File: config.mk
export PLATFORM = ihp-sg13g2
export DESIGN_NAME = seven_segment_scan_controller
export DESIGN_NICKNAME = d
export VERILOG_FILES = /design/src/rtl/seven_segment_scan_controller.sv
export SDC_FILE = /design/constraint.sdc
export NUM_CORES = 1
export LEC_CHECK = 0
export BUFFER_PORTS_ARGS = -buffer_cell sg13g2_buf_2
export CELL_PAD_IN_SITES_DETAIL_PLACEMENT = 0
export CELL_PAD_IN_SITES_GLOBAL_PLACEMENT = 2
export CORE_MARGIN = 17
export CORE_UTILIZATION = 44
export CTS_BUF_LIST = sg13g2_buf_16
export CTS_CLUSTER_DIAMETER = 50
export DETAILED_ROUTE_END_ITERATION = 10
export PLACE_DENSITY_LB_ADDON = 0.1
export SLEW_MARGIN = 20
export SYNTH_ARGS = -nofsm -noshare
export SYNTH_HDL_FRONTEND = slang
export SYNTH_SLANG_ARGS = --single-unit
File: constraint.sdc
create_clock -name clk -period 2.98 [get_ports clk]
set_clock_uncertainty 0.1 [all_clocks]
set_input_delay 0.596 -clock clk [delete_from_list [all_inputs] [get_ports clk]]
set_output_delay 0.596 -clock clk [all_outputs]
set_load 0.02 [all_outputs]
File: src/rtl/seven_segment_scan_controller.sv
// Scans a multi-digit nibble value onto one shared seven-segment decoder with
// per-slot dead time, leading-zero blanking and frame-atomic value updates.
`timescale 1ns/1ps

module seven_segment_scan_controller #(
    parameter int NUM_DIGITS   = 4,
    parameter int REFRESH_DIV  = 50000,
    parameter int BLANK_CYCLES = 500
) (
    input  logic                    clk,
    input  logic                    rst_n,
    input  logic                    en,
    input  logic [4*NUM_DIGITS-1:0] value,
    input  logic                    load,
    input  logic                    lz_blank_en,
    output logic [3:0]              digit,
    output logic [NUM_DIGITS-1:0]   anode_n,
    output logic                    blank,
    output logic                    frame_done
);

    localparam int CNT_W = $clog2(REFRESH_DIV);
    localparam int IDX_W = $clog2(NUM_DIGITS);
    localparam logic [CNT_W-1:0] CNT_LAST       = CNT_W'(REFRESH_DIV - 1);
    localparam logic [CNT_W-1:0] CNT_BLANK_LAST = CNT_W'(BLANK_CYCLES - 1);
    localparam logic [IDX_W-1:0] IDX_LAST       = IDX_W'(NUM_DIGITS - 1);

    typedef enum logic [1:0] {
        S_IDLE  = 2'd0,
        S_BLANK = 2'd1,
        S_DRIVE = 2'd2
    } state_t;

    state_t                  state;
    state_t                  state_nxt;
    logic [CNT_W-1:0]        cnt;
    logic [IDX_W-1:0]        idx;
    logic [4*NUM_DIGITS-1:0] display;
    logic [4*NUM_DIGITS-1:0] pending;
    logic                    pending_valid;

    logic [NUM_DIGITS-1:0]   upper_zero;
    logic                    suppress;
    logic                    frame_end;
    logic                    drive_on;
    logic [3:0]              digit_nxt;
    logic [NUM_DIGITS-1:0]   anode_nxt;
    logic                    blank_nxt;
    logic                    frame_done_nxt;

    assign frame_end = en && (cnt == CNT_LAST) && (idx == IDX_LAST);

    // upper_zero[i] is set when digits i..NUM_DIGITS-1 of the shown value are all zero.
    always_comb begin : zero_scan
        logic acc;
        acc        = 1'b1;
        upper_zero = '0;
        for (int i = NUM_DIGITS - 1; i >= 0; i--) begin
            acc           = acc && (display[4*i +: 4] == 4'd0);
            upper_zero[i] = acc;
        end
    end

    assign suppress = lz_blank_en && (idx != '0) && upper_zero[idx];

    // State register; IDLE with en=1 is the cnt=0 blank cycle of slot 0.
    always_ff @(posedge clk or negedge rst_n) begin
        if (!rst_n) begin
            state <= S_IDLE;
        end else begin
            state <= state_nxt;
        end
    end

    always_comb begin
        state_nxt = state;
        if (!en) begin
            state_nxt = S_IDLE;
        end else begin
            case (state)
                S_IDLE, S_BLANK: state_nxt = (cnt == CNT_BLANK_LAST) ? S_DRIVE : S_BLANK;
                S_DRIVE:         state_nxt = (cnt == CNT_LAST) ? S_BLANK : S_DRIVE;
                default:         state_nxt = S_IDLE;
            endcase
        end
    end

    always_comb begin
        drive_on       = en && (state == S_DRIVE) && !suppress;
        digit_nxt      = display[4*int'(idx) +: 4];
        anode_nxt      = drive_on ? ~(NUM_DIGITS'(1) << idx) : '1;
        blank_nxt      = !drive_on;
        frame_done_nxt = frame_end;
    end

    always_ff @(posedge clk or negedge rst_n) begin
        if (!rst_n) begin
            cnt <= '0;
            idx <= '0;
        end else if (!en) begin
            cnt <= '0;
            idx <= '0;
        end else if (cnt == CNT_LAST) begin
            cnt <= '0;
            idx <= (idx == IDX_LAST) ? '0 : idx + IDX_W'(1);
        end else begin
            cnt <= cnt + CNT_W'(1);
        end
    end

    // New values land in display only at a frame end or while idle, never mid-frame.
    always_ff @(posedge clk or negedge rst_n) begin
        if (!rst_n) begin
            display       <= '0;
            pending       <= '0;
            pending_valid <= 1'b0;
        end else if (load) begin
            if (frame_end || !en) begin
                display       <= value;
                pending_valid <= 1'b0;
            end else begin
                pending       <= value;
                pending_valid <= 1'b1;
            end
        end else if (pending_valid && (frame_end || !en)) begin
            display       <= pending;
            pending_valid <= 1'b0;
        end
    end

    always_ff @(posedge clk or negedge rst_n) begin
        if (!rst_n) begin
            digit      <= 4'd0;
            anode_n    <= '1;
            blank      <= 1'b1;
            frame_done <= 1'b0;
        end else begin
            digit      <= digit_nxt;
            anode_n    <= anode_nxt;
            blank      <= blank_nxt;
            frame_done <= frame_done_nxt;
        end
    end

endmodule

File: ihp-sg13g2_excerpts/config.mk
# Some lines of ihp-sg13g2/config.mk
# The design's config.mk overrides what is set with ?=.
export DONT_USE_CELLS += \
sg13g2_lgcp_1 \
sg13g2_sighold \
sg13g2_slgcp_1 \
sg13g2_dfrbp_2
export IO_PLACER_V ?= Metal2
export IO_PLACER_H ?= Metal3
export CORE_MARGIN ?= 17.5
export PLACE_DENSITY ?= 0.65
export MIN_ROUTING_LAYER    ?= Metal2
export MAX_ROUTING_LAYER    ?= Metal5
File: ihp-sg13g2_excerpts/tech.lef
# Some lines of ihp-sg13g2/lef/sg13g2_tech.lef
LAYER Metal2
  TYPE ROUTING ;
  DIRECTION VERTICAL ;
  PITCH 0.48 ;
  WIDTH 0.20 ;
END Metal2
LAYER Metal3
  TYPE ROUTING ;
  DIRECTION HORIZONTAL ;
  PITCH 0.42 ;
  WIDTH 0.20 ;
END Metal3
LAYER Metal4
  TYPE ROUTING ;
  DIRECTION VERTICAL ;
  PITCH 0.48 ;
  WIDTH 0.20 ;
END Metal4
LAYER Metal5
  TYPE ROUTING ;
  DIRECTION HORIZONTAL ;
  PITCH 0.42 ;
  WIDTH 0.20 ;
END Metal5
# Some lines of ihp-sg13g2/lef/sg13g2_stdcell.lef
SITE CoreSite
  CLASS CORE ;
  SIZE 0.48 BY 3.78 ;
END CoreSite
File: ihp-sg13g2_excerpts/setRC.tcl
# Some lines of ihp-sg13g2/setRC.tcl
# Resistance in kohm and capacitance in pF, per um of wire. Final timing uses extracted values instead.
set_layer_rc -layer Metal2 -resistance 2.53519E-03 -capacitance 1.69121E-04
set_layer_rc -layer Metal3 -resistance 1.54329E-03 -capacitance 1.82832E-04
set_layer_rc -layer Metal4 -resistance 6.31424E-04 -capacitance 1.66454E-04
set_layer_rc -layer Metal5 -resistance 6.84051E-04 -capacitance 8.57431E-05
set_wire_rc -signal -resistance 2.07259E-03 -capacitance 1.73072E-04
set_wire_rc -clock -resistance 2.48603E-03 -capacitance 1.44812E-04
File: ihp-sg13g2_excerpts/cells.lib
/* Excerpt of the cell library that the flow read, with its values unchanged. Cells: for some kinds
   of gate, the type with the most total area after synthesis of run 1. It also covers part of the
   worst setup path after layout of run 1. Delay tables are given for some arcs of that path, cut to
   the rows and columns near its slews and loads. Where several tables fit an arc's edges, the
   slowest sets its delay; tables that set no delay on this path are left out. The other tables are
   samples, cut to their first index points. Other cells, attributes and tables are omitted. */
/* ihp-sg13g2/lib/sg13g2_stdcell_typ_1p20V_25C.lib */
library (sg13g2_stdcell_typ_1p20V_25C) {
  delay_model : table_lookup;
  capacitive_load_unit (1,pf);
  leakage_power_unit : "1pW";
  time_unit : "1ns";
  voltage_unit : "1V";
  input_threshold_pct_fall : 50;
  input_threshold_pct_rise : 50;
  nom_temperature : 25;
  nom_voltage : 1.2;
  output_threshold_pct_fall : 50;
  output_threshold_pct_rise : 50;
  slew_lower_threshold_pct_fall : 20;
  slew_lower_threshold_pct_rise : 20;
  slew_upper_threshold_pct_fall : 80;
  slew_upper_threshold_pct_rise : 80;
  operating_conditions (sg13g2_stdcell_typ_1p20V_25C) {
    process : 1;
    temperature : 25;
    voltage : 1.2;
  }
  power_lut_template (POWER_7x7ds1) {
    variable_1 : input_transition_time;
    variable_2 : total_output_net_capacitance;
  }
  lu_table_template (TIMING_DELAY_7x7ds1) {
    variable_1 : input_net_transition;
    variable_2 : total_output_net_capacitance;
  }
  power_lut_template (passive_POWER_7x1ds1) {
    variable_1 : input_transition_time;
  }
  cell (sg13g2_a21oi_1) {
    area : 9.072;
    pin (Y) {
      direction : "output";
      function : "!((A1*A2)+B1)";
      timing () {
        related_pin : "A1";
        timing_sense : negative_unate;
        timing_type : combinational;
        cell_fall (TIMING_DELAY_7x7ds1) {
          index_1 ("0.0186, 0.0966");
          index_2 ("0.001, 0.0234");
          values ( \
            "0.0394872, 0.134277", \
            "0.0686326, 0.176287" \
          );
        }
      }
    }
    pin (A1) {
      direction : "input";
      capacitance : 0.00301392;
    }
    pin (A2) {
      direction : "input";
      capacitance : 0.00304949;
    }
    pin (B1) {
      direction : "input";
      capacitance : 0.00287829;
    }
  }
  cell (sg13g2_a22oi_1) {
    area : 10.8486;
    cell_leakage_power : 138.865;
    pin (Y) {
      direction : "output";
      function : "!((A1*A2)+(B1*B2))";
      timing () {
        related_pin : "A2";
        timing_sense : negative_unate;
        timing_type : combinational;
        when : "(A1 * B1)";
        cell_rise (TIMING_DELAY_7x7ds1) {
          index_1 ("0.0186, 0.0966, 0.174, 0.3294");
          index_2 ("0.001, 0.0234, 0.039");
          values ( \
            "0.0613914, 0.19217, 0.281642", \
            "0.0914372, 0.225951, 0.315976", \
            "0.110246, 0.254308, 0.345001", \
            "0.135567, 0.304329, 0.400462" \
          );
        }
      }
    }
    pin (A1) {
      direction : "input";
      capacitance : 0.00310361;
    }
    pin (A2) {
      direction : "input";
      capacitance : 0.00309569;
    }
    pin (B1) {
      direction : "input";
      capacitance : 0.00303787;
    }
    pin (B2) {
      direction : "input";
      capacitance : 0.00301539;
    }
  }
  cell (sg13g2_and4_1) {
    area : 14.5152;
    pin (X) {
      direction : "output";
      function : "(A*B*C*D)";
      timing () {
        related_pin : "D";
        timing_sense : positive_unate;
        timing_type : combinational;
        cell_rise (TIMING_DELAY_7x7ds1) {
          index_1 ("0.0966, 0.174");
          index_2 ("0.0234, 0.039, 0.0648");
          values ( \
            "0.250848, 0.296248, 0.368772", \
            "0.272422, 0.317811, 0.390374" \
          );
        }
      }
    }
    pin (A) {
      direction : "input";
      capacitance : 0.00236977;
    }
    pin (B) {
      direction : "input";
      capacitance : 0.00249579;
    }
    pin (C) {
      direction : "input";
      capacitance : 0.00249119;
    }
    pin (D) {
      direction : "input";
      capacitance : 0.00249915;
    }
  }
  cell (sg13g2_buf_1) {
    area : 7.2576;
    pin (X) {
      direction : "output";
      function : "A";
      timing () {
        related_pin : "A";
        timing_sense : positive_unate;
        timing_type : combinational;
        cell_fall (TIMING_DELAY_7x7ds1) {
          index_1 ("0.0186, 0.0966, 0.174");
          index_2 ("0.001, 0.0234, 0.039, 0.0648");
          values ( \
            "0.0526983, 0.107891, 0.142774, 0.200168", \
            "0.0854813, 0.142136, 0.177085, 0.234525", \
            "0.105421, 0.163464, 0.198522, 0.256115" \
          );
        }
      }
    }
    pin (A) {
      direction : "input";
      capacitance : 0.00226339;
    }
  }
  cell (sg13g2_dfrbpq_1) {
    area : 48.9888;
    cell_leakage_power : 510.516;
    pin (Q) {
      direction : "output";
      function : "IQ";
      timing () {
        related_pin : "CLK";
        timing_sense : non_unate;
        timing_type : rising_edge;
        cell_rise (TIMING_DELAY_7x7ds1) {
          index_1 ("0.0186, 0.0966");
          index_2 ("0.0234, 0.039");
          values ( \
            "0.221556, 0.264872", \
            "0.259702, 0.303134" \
          );
        }
      }
    }
    pin (CLK) {
      direction : "input";
      capacitance : 0.00276968;
      internal_power () {
        rise_power (passive_POWER_7x1ds1) {
          index_1 ("0.0186, 0.0966");
          values ( \
            "0.0110468, 0.0106605" \
          );
        }
      }
    }
    pin (D) {
      direction : "input";
      capacitance : 0.00141962;
    }
    pin (RESET_B) {
      direction : "input";
      capacitance : 0.00508666;
    }
    ff (IQ,IQN) {
      clear : "RESET_B'";
      clocked_on : "CLK";
      next_state : "D";
    }
  }
  cell (sg13g2_inv_1) {
    area : 5.4432;
    cell_leakage_power : 63.0032;
    pin (Y) {
      direction : "output";
      function : "!(A)";
    }
    pin (A) {
      direction : "input";
      capacitance : 0.00286745;
    }
  }
  cell (sg13g2_mux2_1) {
    area : 18.144;
    cell_leakage_power : 246.339;
    pin (X) {
      direction : "output";
      function : "(!S*A0)+(S*A1)";
      internal_power () {
        related_pin : "S";
        rise_power (POWER_7x7ds1) {
          index_1 ("0.0186, 0.0966");
          index_2 ("0.001, 0.0234");
          values ( \
            "0.00907677, 0.00945737", \
            "0.00898543, 0.00934673" \
          );
        }
      }
    }
    pin (A0) {
      direction : "input";
      capacitance : 0.00278055;
    }
    pin (A1) {
      direction : "input";
      capacitance : 0.00288461;
    }
    pin (S) {
      direction : "input";
      capacitance : 0.00505031;
    }
  }
  cell (sg13g2_nand3_1) {
    area : 9.072;
    cell_leakage_power : 87.1848;
    pin (Y) {
      direction : "output";
      function : "!(A*B*C)";
    }
    pin (A) {
      direction : "input";
      capacitance : 0.00287977;
    }
    pin (B) {
      direction : "input";
      capacitance : 0.00300949;
    }
    pin (C) {
      direction : "input";
      capacitance : 0.00297917;
    }
  }
  cell (sg13g2_or2_1) {
    area : 9.072;
    pin (X) {
      direction : "output";
      function : "(A+B)";
      timing () {
        related_pin : "A";
        timing_sense : positive_unate;
        timing_type : combinational;
        cell_fall (TIMING_DELAY_7x7ds1) {
          index_1 ("0.0966, 0.174");
          index_2 ("0.001, 0.0234, 0.039, 0.0648");
          values ( \
            "0.122088, 0.187558, 0.223618, 0.281505", \
            "0.142595, 0.209748, 0.246085, 0.304107" \
          );
        }
      }
    }
    pin (A) {
      direction : "input";
      capacitance : 0.00246875;
    }
    pin (B) {
      direction : "input";
      capacitance : 0.00229712;
    }
  }
}
Word level (Yosys, flattened, before mapping)
Index checks and enable logic that the tools add are counted.

word-level totals
  bits of input ports = 21
  word-level logic and storage cells = 66
  register bits after elaboration = 63
  output and inout port bits = 10

operators by class
  shifts and indexed selects = 2
  multiplexer cells = 18
  add/sub/neg operators = 2
  reduce and logical (&&, ||, !) cells = 24
  bitwise gates (word level) = 2
  order comparisons = 1
  equal/unequal tests = 7

operators with widths
  operator                                                     number
  2-to-1 mux 16 bit                                            5
  adder 16 x 1 -> 16 bit (second input constant)               1
  == test 16 bit (second input constant)                       1
  == test 16 x 9 -> 1 bit (second input constant)              1
  zero test 4 bit                                              4
  variable part select 16 x 5 -> 4 bit                         1
  2-to-1 mux 2 bit                                             6
  logical AND 1 bit                                            10
  == test 2 bit (second input constant)                        2
  2-to-1 mux 1 bit                                             4
  2-to-1 mux 4 bit                                             1
  != test 2 x 1 -> 1 bit (second input constant)               2
  inverter 4 bit                                               1
  case mux 2 bit (2 select lines)                              1
  AND reduction 2 bit                                          2
  nonzero test 2 bit                                           2
  << shifter 1 x 2 -> 4 bit (first input constant)             1
  zero test 1 bit                                              3
  less-than comparator 2 x 3 -> 1 bit (second input constant)  1
  adder 2 x 1 -> 2 bit (second input constant)                 1
  binary-select mux 1 bit (select 2 bit)                       1
  == test 2 x 1 -> 1 bit (second input constant)               1
  zero test 2 bit                                              1
  OR reduction 2 bit                                           1
  other kinds (2)                                              2

Logic depth before layout (Yosys ltp)
Gate-level depths: netlist of run 1.

  word-level depth = 10
  gate-level depth with buffers = 8
  gate-level depth less buffers = 5

Worst setup path after synthesis of run 1
OpenSTA, ideal clock, no wires.

  path kind = input to register
  start point = input en
  end point = register pending[10]
  buffers on the path = 2
  slack = 1.475 ns
  data required time = 2.758 ns
  data arrival time = 1.283 ns
  setup time = 0.122 ns
  cell stages on the path = 6
  path through = inv_1 -> a21o_2 -> buf_8 -> nor2_2 -> buf_8 -> mux2_1

on the way
  word-level cells in the longest chain between the ends = 5
  elaborated cells on any way between the ends = 6
  those cells by class = bitwise (1); reduce/logical (5)

RTL lines
  element                                   RTL line  RTL
  from (decl)                               12        input logic en,
  logical AND 1 bit (2 in a row)            51        assign frame_end = en && (cnt == CNT_LAST) && (idx == IDX_LAST);
  logical OR 1 bit (*)                      118       if (frame_end || !en) begin
  inverter 1 bit (no source line) (*)       --
  AND reduction 2 bit (no source line) (*)  --
  to (signal assigned)                      122       pending <= value;
  to (decl)                                 39        logic [4*NUM_DIGITS-1:0] pending;

Every way passes the cells marked *; elsewhere a longest branch is shown, timed or not.
A chain may end at the register's enable or synchronous reset.

Worst setup path after layout of run 1
  start point = register cnt[0]
  end point = register display[13]

on the way
  word-level cells in the longest chain between the ends = 7
  elaborated cells on any way between the ends = 8
  those cells by class = eq/ne (2); reduce/logical (6)

RTL lines
  element                                   RTL line  RTL
  from (decl)                               36        logic [CNT_W-1:0] cnt;
  from (signal assigned)                    107       cnt <= cnt + CNT_W'(1);
  == test 16 bit (*)                        51
  logical AND 1 bit (*) (2 in a row)        51
  logical OR 1 bit (*)                      118, 125
  logical AND 1 bit                         125       end else if (pending_valid && (frame_end || !en)) begin
  nonzero test 2 bit (no source line)       --
  AND reduction 2 bit (no source line) (*)  --
  to (signal assigned)                      119       display <= value;
  to (signal assigned)                      126       display <= pending;
  to (decl)                                 38        logic [4*NUM_DIGITS-1:0] display;

Marked as above.

Cells and area after synthesis of run 1, for the excerpt's cell types
instances and area
  library cell                   number  area of all instances (um2)
  dfrbpq_1                       63      3086.3
  mux2_1                         16      290.3
  a22oi_1                        20      217.0
  nand3_1                        20      181.4
  inv_1                          31      168.7
  buf_1                          9       65.3
  and4_1                         3       43.5
  a21oi_1                        3       27.2
  or2_1                          2       18.1
  types not in the excerpt (23)  126     1398.9
  total                          293     5496.9

Cell delays on the worst setup path of the routed design of run 1
Loads are pin plus wire capacitance. Wire resistance can move a delay away from a plain table lookup.

start of the path
  path kind = register to register
  launch clock arrival = 0.2052 ns

arcs
  library cell  pins      edges         input wire delay (ns)  input transition (ns)  output load (pF)  cell delay (ns)  output arrival (ns)
  dfrbpq_1      CLK to Q  rise to rise  0.0000                 0.0218                 0.0286            0.2374           0.4426
  and4_1        D to X    rise to rise  0.0005                 0.1218                 0.0353            0.2921           0.7352
  and4_1        B to X    rise to rise  0.0007                 0.1591                 0.0141            0.2253           0.9612
  a21oi_1       A1 to Y   rise to fall  0.0003                 0.0811                 0.0209            0.1559           1.1174
  or2_1         A to X    fall to fall  0.0002                 0.1672                 0.0235            0.2078           1.3254
  buf_1         A to X    fall to fall  0.0003                 0.0865                 0.0357            0.1649           1.4906
  a22oi_1       A2 to Y   fall to rise  0.0005                 0.1160                 0.0031            0.1089           1.6000

end of the path
  data arrival time = 1.6000 ns
  data required time = 2.9567 ns
  slack = 1.3567 ns

==> flow_summary.toml, run 1 <==
[run_status]
outcome = "finished, violations left"
violations = "max-fanout violations"

[synth]
netlist.area_leader.share = 0.561
synth_area_leaders = "dfrbpq_1 56%, mux2_1 5.3%, a22oi_1 3.9%"
ys_ff_latch = 63
yosysMostFrequentCell = "dfrbpq_1"
syn_area_um2 = 5500
syn-num-nets = 314
yosys_most_used_dff = "dfrbpq_1"
yosys_warnings = 1
yosysSeqAreaShare = 0.561
yosys-top-cells-count = "63 x dfrbpq_1, 31 x inv_1, 21 x nor2_1, 20 x a22oi_1, 20 x nand3_1"
synth_top_area_cell = "dfrbpq_1"
synth_cell_type_count = 32
synth.avg_cell_area_um2 = 18.8
synth_cells = 293

[power_and_ir_drop]
p_leak_nw = 397
peakVddDrop_mv = 5.60
powerDensity_nw_per_um2 = 383
finalPower_mw = 2.50

[route]
vias_per_cell = 6.35
wl_mm = 9.30
ant_nets = 0
wire_per_inst_um = 26.7
metal3_length_mm = 4.82
drt_iter0_markers = 100
drc = 0
drt_first_pass_iters = 4
dr_wl_metal4_um = 158
vias = 2217
wl_metal2_mm = 4.32

[timing]
timing.fmax_mhz = 616
layout_min_cycle_time_ns = 1.62
tightest_slew_ns = 0.448
hold_viol = 0
holdWs_ns = 0.212
final-setup-viol-count = 0
drv_fanout = 1
slew_headroom = 0.821
finalMaxSlewViolations = 0
layout_setup_ws_ns = 1.36
period_share = 0.545
rsz0062_at_grt = "no"
fin_setup_tns_ns = 0

[global_routing]
grt.overflow.total = 0
grt_max_degree = 17
antenna_found_initial = 0
grtUsageTotal = 0.0641
grt_pass1_wl_mm = 15.0
grt_pass1_vias = 2438

[floorplanning]
coreArea_um2 = 12200
row_count = 29
dieArea_um2 = 21300
pin_count = 31
n_tap_cell = 0
initial_core_util = 0.450
die_x_um = 146
fp.dieH_um = 146

[cts]
cts_setup_buffers = 0
clockBufferDepth = 2
clk_pin_slew_ns = 0.02
cts_tree = "done"
htreeDepth = 4
cts.sinks = 63
clk_latency_ns = 0.21
cts_resized = 0
cts_hold_buf = 0
clockRootBuffer = "buf_16"
cts_made_buffers = 17

[setup_path]
rrSetupSlack_ns = 1.36
crit_arrival_ns = 1.60
required_ns = 2.96
endpoint_kind = "register"
critical_path.max_fanout = 8
startpoint_type = "register"
critPathKind = "register to register"

[final_layout]
area_delta_synth_final_pct = 19.0
fin_nets = 371
fillerInstances = 668
antenna_cells = 0
post-route-util = 0.536
drive_above_1_share = 0.149
fin_cells = 349
design_area_um2 = 6540

[placement]
dpl.hpwl_mm = 7.23
dpl_cell_area_um2 = 5770
post-place-ws_ns = 1.22
gp_congestion = 0.484
portBuffers = 30
place_inst = 331

[run]
drv_cap = 0

[min_path]
min_path_type = "register to register"
[worst paths after layout]
check | start | endpoint | cells past startpoint
worst max-delay path | cnt[0]$_DFF_PN0_ | display[13]$_DFFE_PN0P_ | 6
worst min-delay path | display[7]$_DFFE_PN0P_ | display[7]$_DFFE_PN0P_ | 2
worst max register to register | cnt[0]$_DFF_PN0_ | display[13]$_DFFE_PN0P_ | 6
worst min register to register | display[7]$_DFFE_PN0P_ | display[7]$_DFFE_PN0P_ | 2
max in group asynchronous | rst_n | display[3]$_DFFE_PN0P_ | 4
min in group asynchronous | rst_n | pending[9]$_DFFE_PN0P_ | 1
[layout make-up]
class / instances / area [um^2] / area share
Sequential cell: 63 / 3090 / 0.472
Multi-Input combinational cell: 183 / 2070 / 0.316
Clock buffer: 17 / 771 / 0.118
Timing Repair Buffer: 53 / 439 / 0.0671
Inverter: 32 / 176 / 0.0269
Clock inverter: 1 / 5.44 / 0.000832
[critical path: stages, from the launching register on]
cell and delay (ns):
dfrbpq_1 0.24, and4_1 0.29, and4_1 0.23, a21oi_1 0.16
or2_1 0.21, buf_1 0.16, a22oi_1 0.11
[sequential cells by signal (all words and copies together), names as in the netlist]
| name | flops |
|---|---|
| cnt | 16 |
| display | 16 |
| pending | 16 |
| anode_n | 4 |
| digit | 4 |
| idx | 2 |
| state | 2 |
| blank | 1 |
| frame_done | 1 |
| pending_valid | 1 |
[power breakdown]
| group | total, mW | internal [mW] | switching [mW] |
|---|---|---|---|
| clock network | 1.11 | 0.821 | 0.293 |
| logic | 0.128 | 0.0619 | 0.0656 |
| registers | 1.26 | 1.23 | 0.0349 |
[layout by cell type, fill, tap and decap left out, drive strengths merged]
cell type and instances:
nand3b 1, and4 3, nand4 9, nand2 19, dfrbpq 63, nor2 22
or3 2, a21oi 3, nor2b 2, o21ai 18, mux2 16, buf 70
xnor2 7, and2 6, mux4 4, nor3 5, nor4 10, a21o 1
a22oi 20, nand3 20, xor2 9, or2 2, and3 2, nand2b 2
inv 33
[logic make-up (layout without fill, tap and decap cells)]
logic type / Yosys count / after routing / synth area share
AO/OA/AOI/OAI: 42 / 42 / 0.0768
flip-flops: 63 / 63 / 0.561
AND/OR/NAND/NOR: 105 / 105 / 0.176
multiplexers: 20 / 20 / 0.0805
buffers and inverters: 47 / 103 / 0.0627
XOR/XNOR: 16 / 16 / 0.0423
[per-layer routing]
layer | up-vias | part of all wire | global-route usage
Metal1 | 1185 | - | -
Metal5 | - | 0 | 0
Metal4 | 0 | 0.017 | 0.000867
Metal2 | 1001 | 0.46 | 0.139
Metal3 | 31 | 0.52 | 0.118
(Power assumes the default switching activity.)
==> run 2: changes to the inputs <==
CORE_UTILIZATION = 41   (was 44)
clock period = 1.5 ns   (was 2.98 ns; I/O delays follow)
==> run 2 against run 1 <==
- combinational power rose by 110%
- the run still ends with max-fanout violations unresolved
- largest cell class unchanged
- fmax rose by 20%
- sequential share of layout area fell by 1.1 points
- power rose by 99%
- worst hold slack got worse by 0.049 ns
- sequential cell count did not move
- design area rose by 2.3%
- highest routed layer is now Metal5
- routed wire length rose by 0.78%
- critical path depth did not move
- non-clock buffer count rose by 13
- via count fell by 0.27%
- clock-buffer cell count did not move
==> flow_summary.toml, run 2 (synthesis gave the netlist of run 1 again) <==
[run]
drv_cap = 0

[floorplanning]
initial_core_util = 0.421
fp.dieH_um = 150
dieArea_um2 = 22400
die_x_um = 150
coreArea_um2 = 13100
n_tap_cell = 0
pin_count = 31
row_count = 30

[cts]
htreeDepth = 4
cts.sinks = 63
cts_tree = "done"
clk_latency_ns = 0.21
clockBufferDepth = 2
clk_pin_slew_ns = 0.02
cts_hold_buf = 0
cts_made_buffers = 17
clockRootBuffer = "buf_16"

[route]
vias = 2211
drt_first_pass_iters = 4
drt_iter0_markers = 92
vias_per_cell = 6.11
drc = 0
ant_nets = 0
wire_per_inst_um = 25.9
wl_mm = 9.38

[placement]
gp_congestion = 0.459
dpl_cell_area_um2 = 5900
post-place-ws_ns = 0.106
dpl.hpwl_mm = 7.12
portBuffers = 30

[timing]
rsz0062_at_grt = "no"
timing.fmax_mhz = 741
slew_headroom = 0.888
final-setup-viol-count = 0
drv_fanout = 1
hold_viol = 0
layout_min_cycle_time_ns = 1.35
finalMaxSlewViolations = 0
layout_setup_ws_ns = 0.151
fin_setup_tns_ns = 0
tightest_slew_ns = 0.280
period_share = 0.899

[setup_path]
cpLargestDelayFamily = "simple AND/OR/NAND/NOR gates"
worst_path_max_delay_cell = "and4_1"
required_ns = 1.48
critPathLaunch = "cnt[12]$_DFF_PN0_"
r2r_start = "cnt[12]$_DFF_PN0_"
critPathKind = "register to register"
crit_arrival_ns = 1.33
crit_chain = "nor4_2, and4_1, a21o_2, buf_1, buf_2, a22oi_1"
slowest_delay_ns = 0.22
critical_path.max_fanout = 8
cp.buffers_inverters = 2
startpoint_type = "register"
endpoint_kind = "register"

[final_layout]
design_area_um2 = 6700
mostFrequentLayoutCells = "63 x dfrbpq_1, 35 x buf_2, 32 x inv_1, 27 x buf_1, 21 x nor2_1"
largestRegisters = "cnt x16, display x16, pending x16"
layout_commonest_cell = "dfrbpq_1"
drive_above_1_share = 0.169
post-route-util = 0.513
fin_nets = 384
antenna_cells = 0
fillerInstances = 738
area_delta_synth_final_pct = 21.8

[run_status]
violations = "max-fanout violations"
outcome = "finished, violations left"

[global_routing]
grtUsageTotal = 0.0615
grt_pass1_wl_mm = 15.1
grt_max_degree = 17
grt_pass1_vias = 2347
grt.overflow.total = 0
antenna_found_initial = 0

[power_and_ir_drop]
peakVddDrop_mv = 10.2
powerDensity_nw_per_um2 = 746
p_leak_nw = 442

[min_path]
min_path_type = "input port to register"
holdCritStartpoint = "en"
==> run 2: cell types whose count changed in the layout (fill, tap and decap cells not counted), sizes merged <==
cell,delta
buf,+13
==> run 2: where the power goes <==
part	internal (mW)	total, mW	switching (mW)
logic	0.134	0.269	0.135
clock network	1.63	2.22	0.591
registers	2.44	2.50	0.0656
==> run 2: cell type report <==
class                      count  area, um^2  area share
clock buffer                  17         771       0.115
clock inverter                 1        5.44    0.000813
inverter                      32         176      0.0263
multi-input combinational    183        2070       0.309
sequential                    63        3090       0.461
timing repair buffer          66         590      0.0881
==> run 2: per-layer routing <==
layer	wire length [um]	track usage	vias to the layer above
Metal5	26	0	-
Metal4	60	0	2
Metal2	4710	0.145	972
Metal3	4580	0.105	20
Metal1	-	-	1217
==> run 2: what timing repair did <==
action	CTS	global route
gates resized for setup	0	1
setup buffers	0	2
setup endpoints to repair	0	8
==> run 2: metrics by stage <==
stage | cells | power (mW) | hold WS (ns)
after global placement | 342 | 2.79 | 0.204
after global routing | 362 | 5.13 | 0.143
final | 362 | 4.99 | 0.163
after CTS | 360 | 5.03 | 0.156
after floorplan | 293 | 2.66 | 0.174
after detailed placement | 342 | 2.79 | 0.203
==> run 2: worst paths after layout <==
| check | endpoint | slack (ns) | cells past startpoint |
|---|---|---|---|
| setup / recovery | display[13]$_DFFE_PN0P_ | 0.15 | 6 |
| hold / removal | state[1]$_DFF_PN0_ | 0.16 | 2 |
| setup reg to reg | display[13]$_DFFE_PN0P_ | 0.15 | 6 |
| hold reg to reg | display[14]$_DFFE_PN0P_ | 0.21 | 2 |
| max in group asynchronous | pending[11]$_DFFE_PN0P_ | 0.68 | 3 |
| min in group asynchronous | display[7]$_DFFE_PN0P_ | 0.25 | 1 |
==> run 3: changes to the inputs <==
PLACE_DENSITY = 0.9   (was unset)
PLACE_DENSITY_LB_ADDON = unset   (was 0.1)
==> run 3 against run 2 <==
- the run still ends with max-fanout violations unresolved
- die area unchanged
- global-route usage down 0.20 points
- routed wire length decreased by 4.1%
- via count shrank 1.2%
- cell count decreased by 0.55%
- power fell by 0.28%
- highest routed layer is now Metal4
==> flow_summary.toml, run 3 (synthesis gave the netlist of run 1 again) <==
[final_layout]
layout_commonest_cell = "dfrbpq_1"
area_delta_synth_final_pct = 21.0
drive_above_1_share = 0.167
fin_nets = 382
antenna_cells = 0
fin_cells = 360
mostFrequentLayoutCells = "63 x dfrbpq_1, 35 x buf_2, 32 x inv_1, 28 x buf_1, 21 x nor2_1"
largestRegisters = "cnt x16, display x16, pending x16"

[placement]
portBuffers = 30
place_inst = 342
dpl.hpwl_mm = 6.69
gp_congestion = 0.457

[setup_path]
startpoint_type = "register"
reg2reg_depth = 6
endpoint_kind = "register"
r2r_start = "cnt[0]$_DFF_PN0_"
critical_path.max_fanout = 8
required_ns = 1.48
rrSetupSlack_ns = 0.09
reg2reg_to = "display[10]$_DFFE_PN0P_"
worst_path_max_delay_cell = "and4_2"
critPathKind = "register to register"
cpLargestDelayFamily = "simple AND/OR/NAND/NOR gates"
crit_chain = "and4_2, and4_1, a21oi_1, or2_1, buf_2, a22oi_1"
cp.buffers_inverters = 1
slowest_delay_ns = 0.26
crit_arrival_ns = 1.38

[floorplanning]
row_count = 30
coreArea_um2 = 13100
n_tap_cell = 0
initial_core_util = 0.421
die_x_um = 150
dieArea_um2 = 22400
pin_count = 31
fp.dieH_um = 150

[cts]
clk_pin_slew_ns = 0.02
cts_tree = "done"
htreeDepth = 4
clockRootBuffer = "buf_16"
cts_setup_buffers = 0
cts.sinks = 63
clk_latency_ns = 0.22
cts_made_buffers = 17
clockBufferDepth = 2

[run_status]
violations = "max-fanout violations"
outcome = "finished, violations left"

[route]
ant_nets = 0
vias_per_cell = 6.07
drt_first_pass_iters = 4
wl_mm = 9.00
wire_per_inst_um = 25.0
vias = 2185
drc = 0
drt_iter0_markers = 91

[global_routing]
grtUsageTotal = 0.0595
grt-busiest-layer = "Metal2"
antenna_found_initial = 0
grt.overflow.total = 0
metal2_usage = 0.145
grt_pass1_wl_mm = 14.8
grt_max_degree = 17
grt_use_metal3 = 0.0981
grt_pass1_vias = 2337
gr-usage-metal4 = 0

[timing]
slew_headroom = 0.893
finalMaxSlewViolations = 0
fin_setup_tns_ns = 0
tightest_slew_ns = 0.268
holdWs_ns = 0.169
final-setup-viol-count = 0
period_share = 0.937
drv_fanout = 1
layout_min_cycle_time_ns = 1.41
rsz0062_at_grt = "no"
hold_viol = 0
timing.fmax_mhz = 712

[min_path]
holdCritStartpoint = "en"
min_to = "state[1]$_DFF_PN0_"
hold_path_depth = 2
min_path_type = "input port to register"

[run]
drv_cap = 0

[power_and_ir_drop]
powerDensity_nw_per_um2 = 749
finalPower_mw = 4.98
peakVddDrop_mv = 4.65
p_leak_nw = 446
## run 3: cell types whose count changed in the layout (fill, tap and decap cells not counted)
cell,change
buf_8,-2
and4_1,-1
and4_2,+1
buf_1,+1
buf_4,-1
nor4_1,-1
nor4_2,+1
## run 3: area by class of cell
type                            count  area [um^2]
Fill cell                         721         6410
Multi-Input combinational cell    183         2080
Clock buffer                       17          771
Sequential cell                    63         3090
Inverter                           32          176
Clock inverter                      1         5.44
Timing Repair Buffer               64          535
## run 3: routing by layer
metal   share of wire  routed length [um]
Metal5              0                   0
Metal2           0.54                4900
Metal4         0.0038                  34
Metal3           0.45                4060
## run 3: timing repair
action | 4_1_cts | 5_1_grt
hold buffers | 0 | 0
gates resized for setup | 0 | 2
endpoints found under the setup margin | 0 | 13
## run 3: through the flow
step	setup slack [ns]	util	cell area (um^2)
finish	0.0949	0.509	6650
global route	0.00615	0.509	6650
CTS	0.0520	0.508	6640
detailed placement	0.0630	0.449	5860
global placement	0.101	0.449	5860
floorplan	0.154	-	5500
## run 3: worst max-delay path by stage
stage                          start                       to  depth (start not counted)
finish              cnt[0]$_DFF_PN0_  display[10]$_DFFE_PN0P_                          6
detailed placement  cnt[0]$_DFF_PN0_   display[1]$_DFFE_PN0P_                          5
floorplan           cnt[0]$_DFF_PN0_  pending[10]$_DFFE_PN0P_                          8
global placement    cnt[0]$_DFF_PN0_   display[0]$_DFFE_PN0P_                          5
CTS                 cnt[0]$_DFF_PN0_   display[3]$_DFFE_PN0P_                          5
global route        cnt[0]$_DFF_PN0_   display[2]$_DFFE_PN0P_                          6
## run 3: where the power goes
group / total [mW] / internal, mW / switching, mW
Sequential: 2.50 / 2.44 / 0.0665
Combinational: 0.264 / 0.129 / 0.135
Clock: 2.21 / 1.63 / 0.581
## run 3: worst register-to-register path: cells and delay by family (launching register included)
| kind | cells | stage delay, ns |
|---|---|---|
| flops | 1 | 0.23 |
| buf+inv | 1 | 0.14 |
| simple gates | 3 | 0.62 |
| compound gates | 2 | 0.18 |
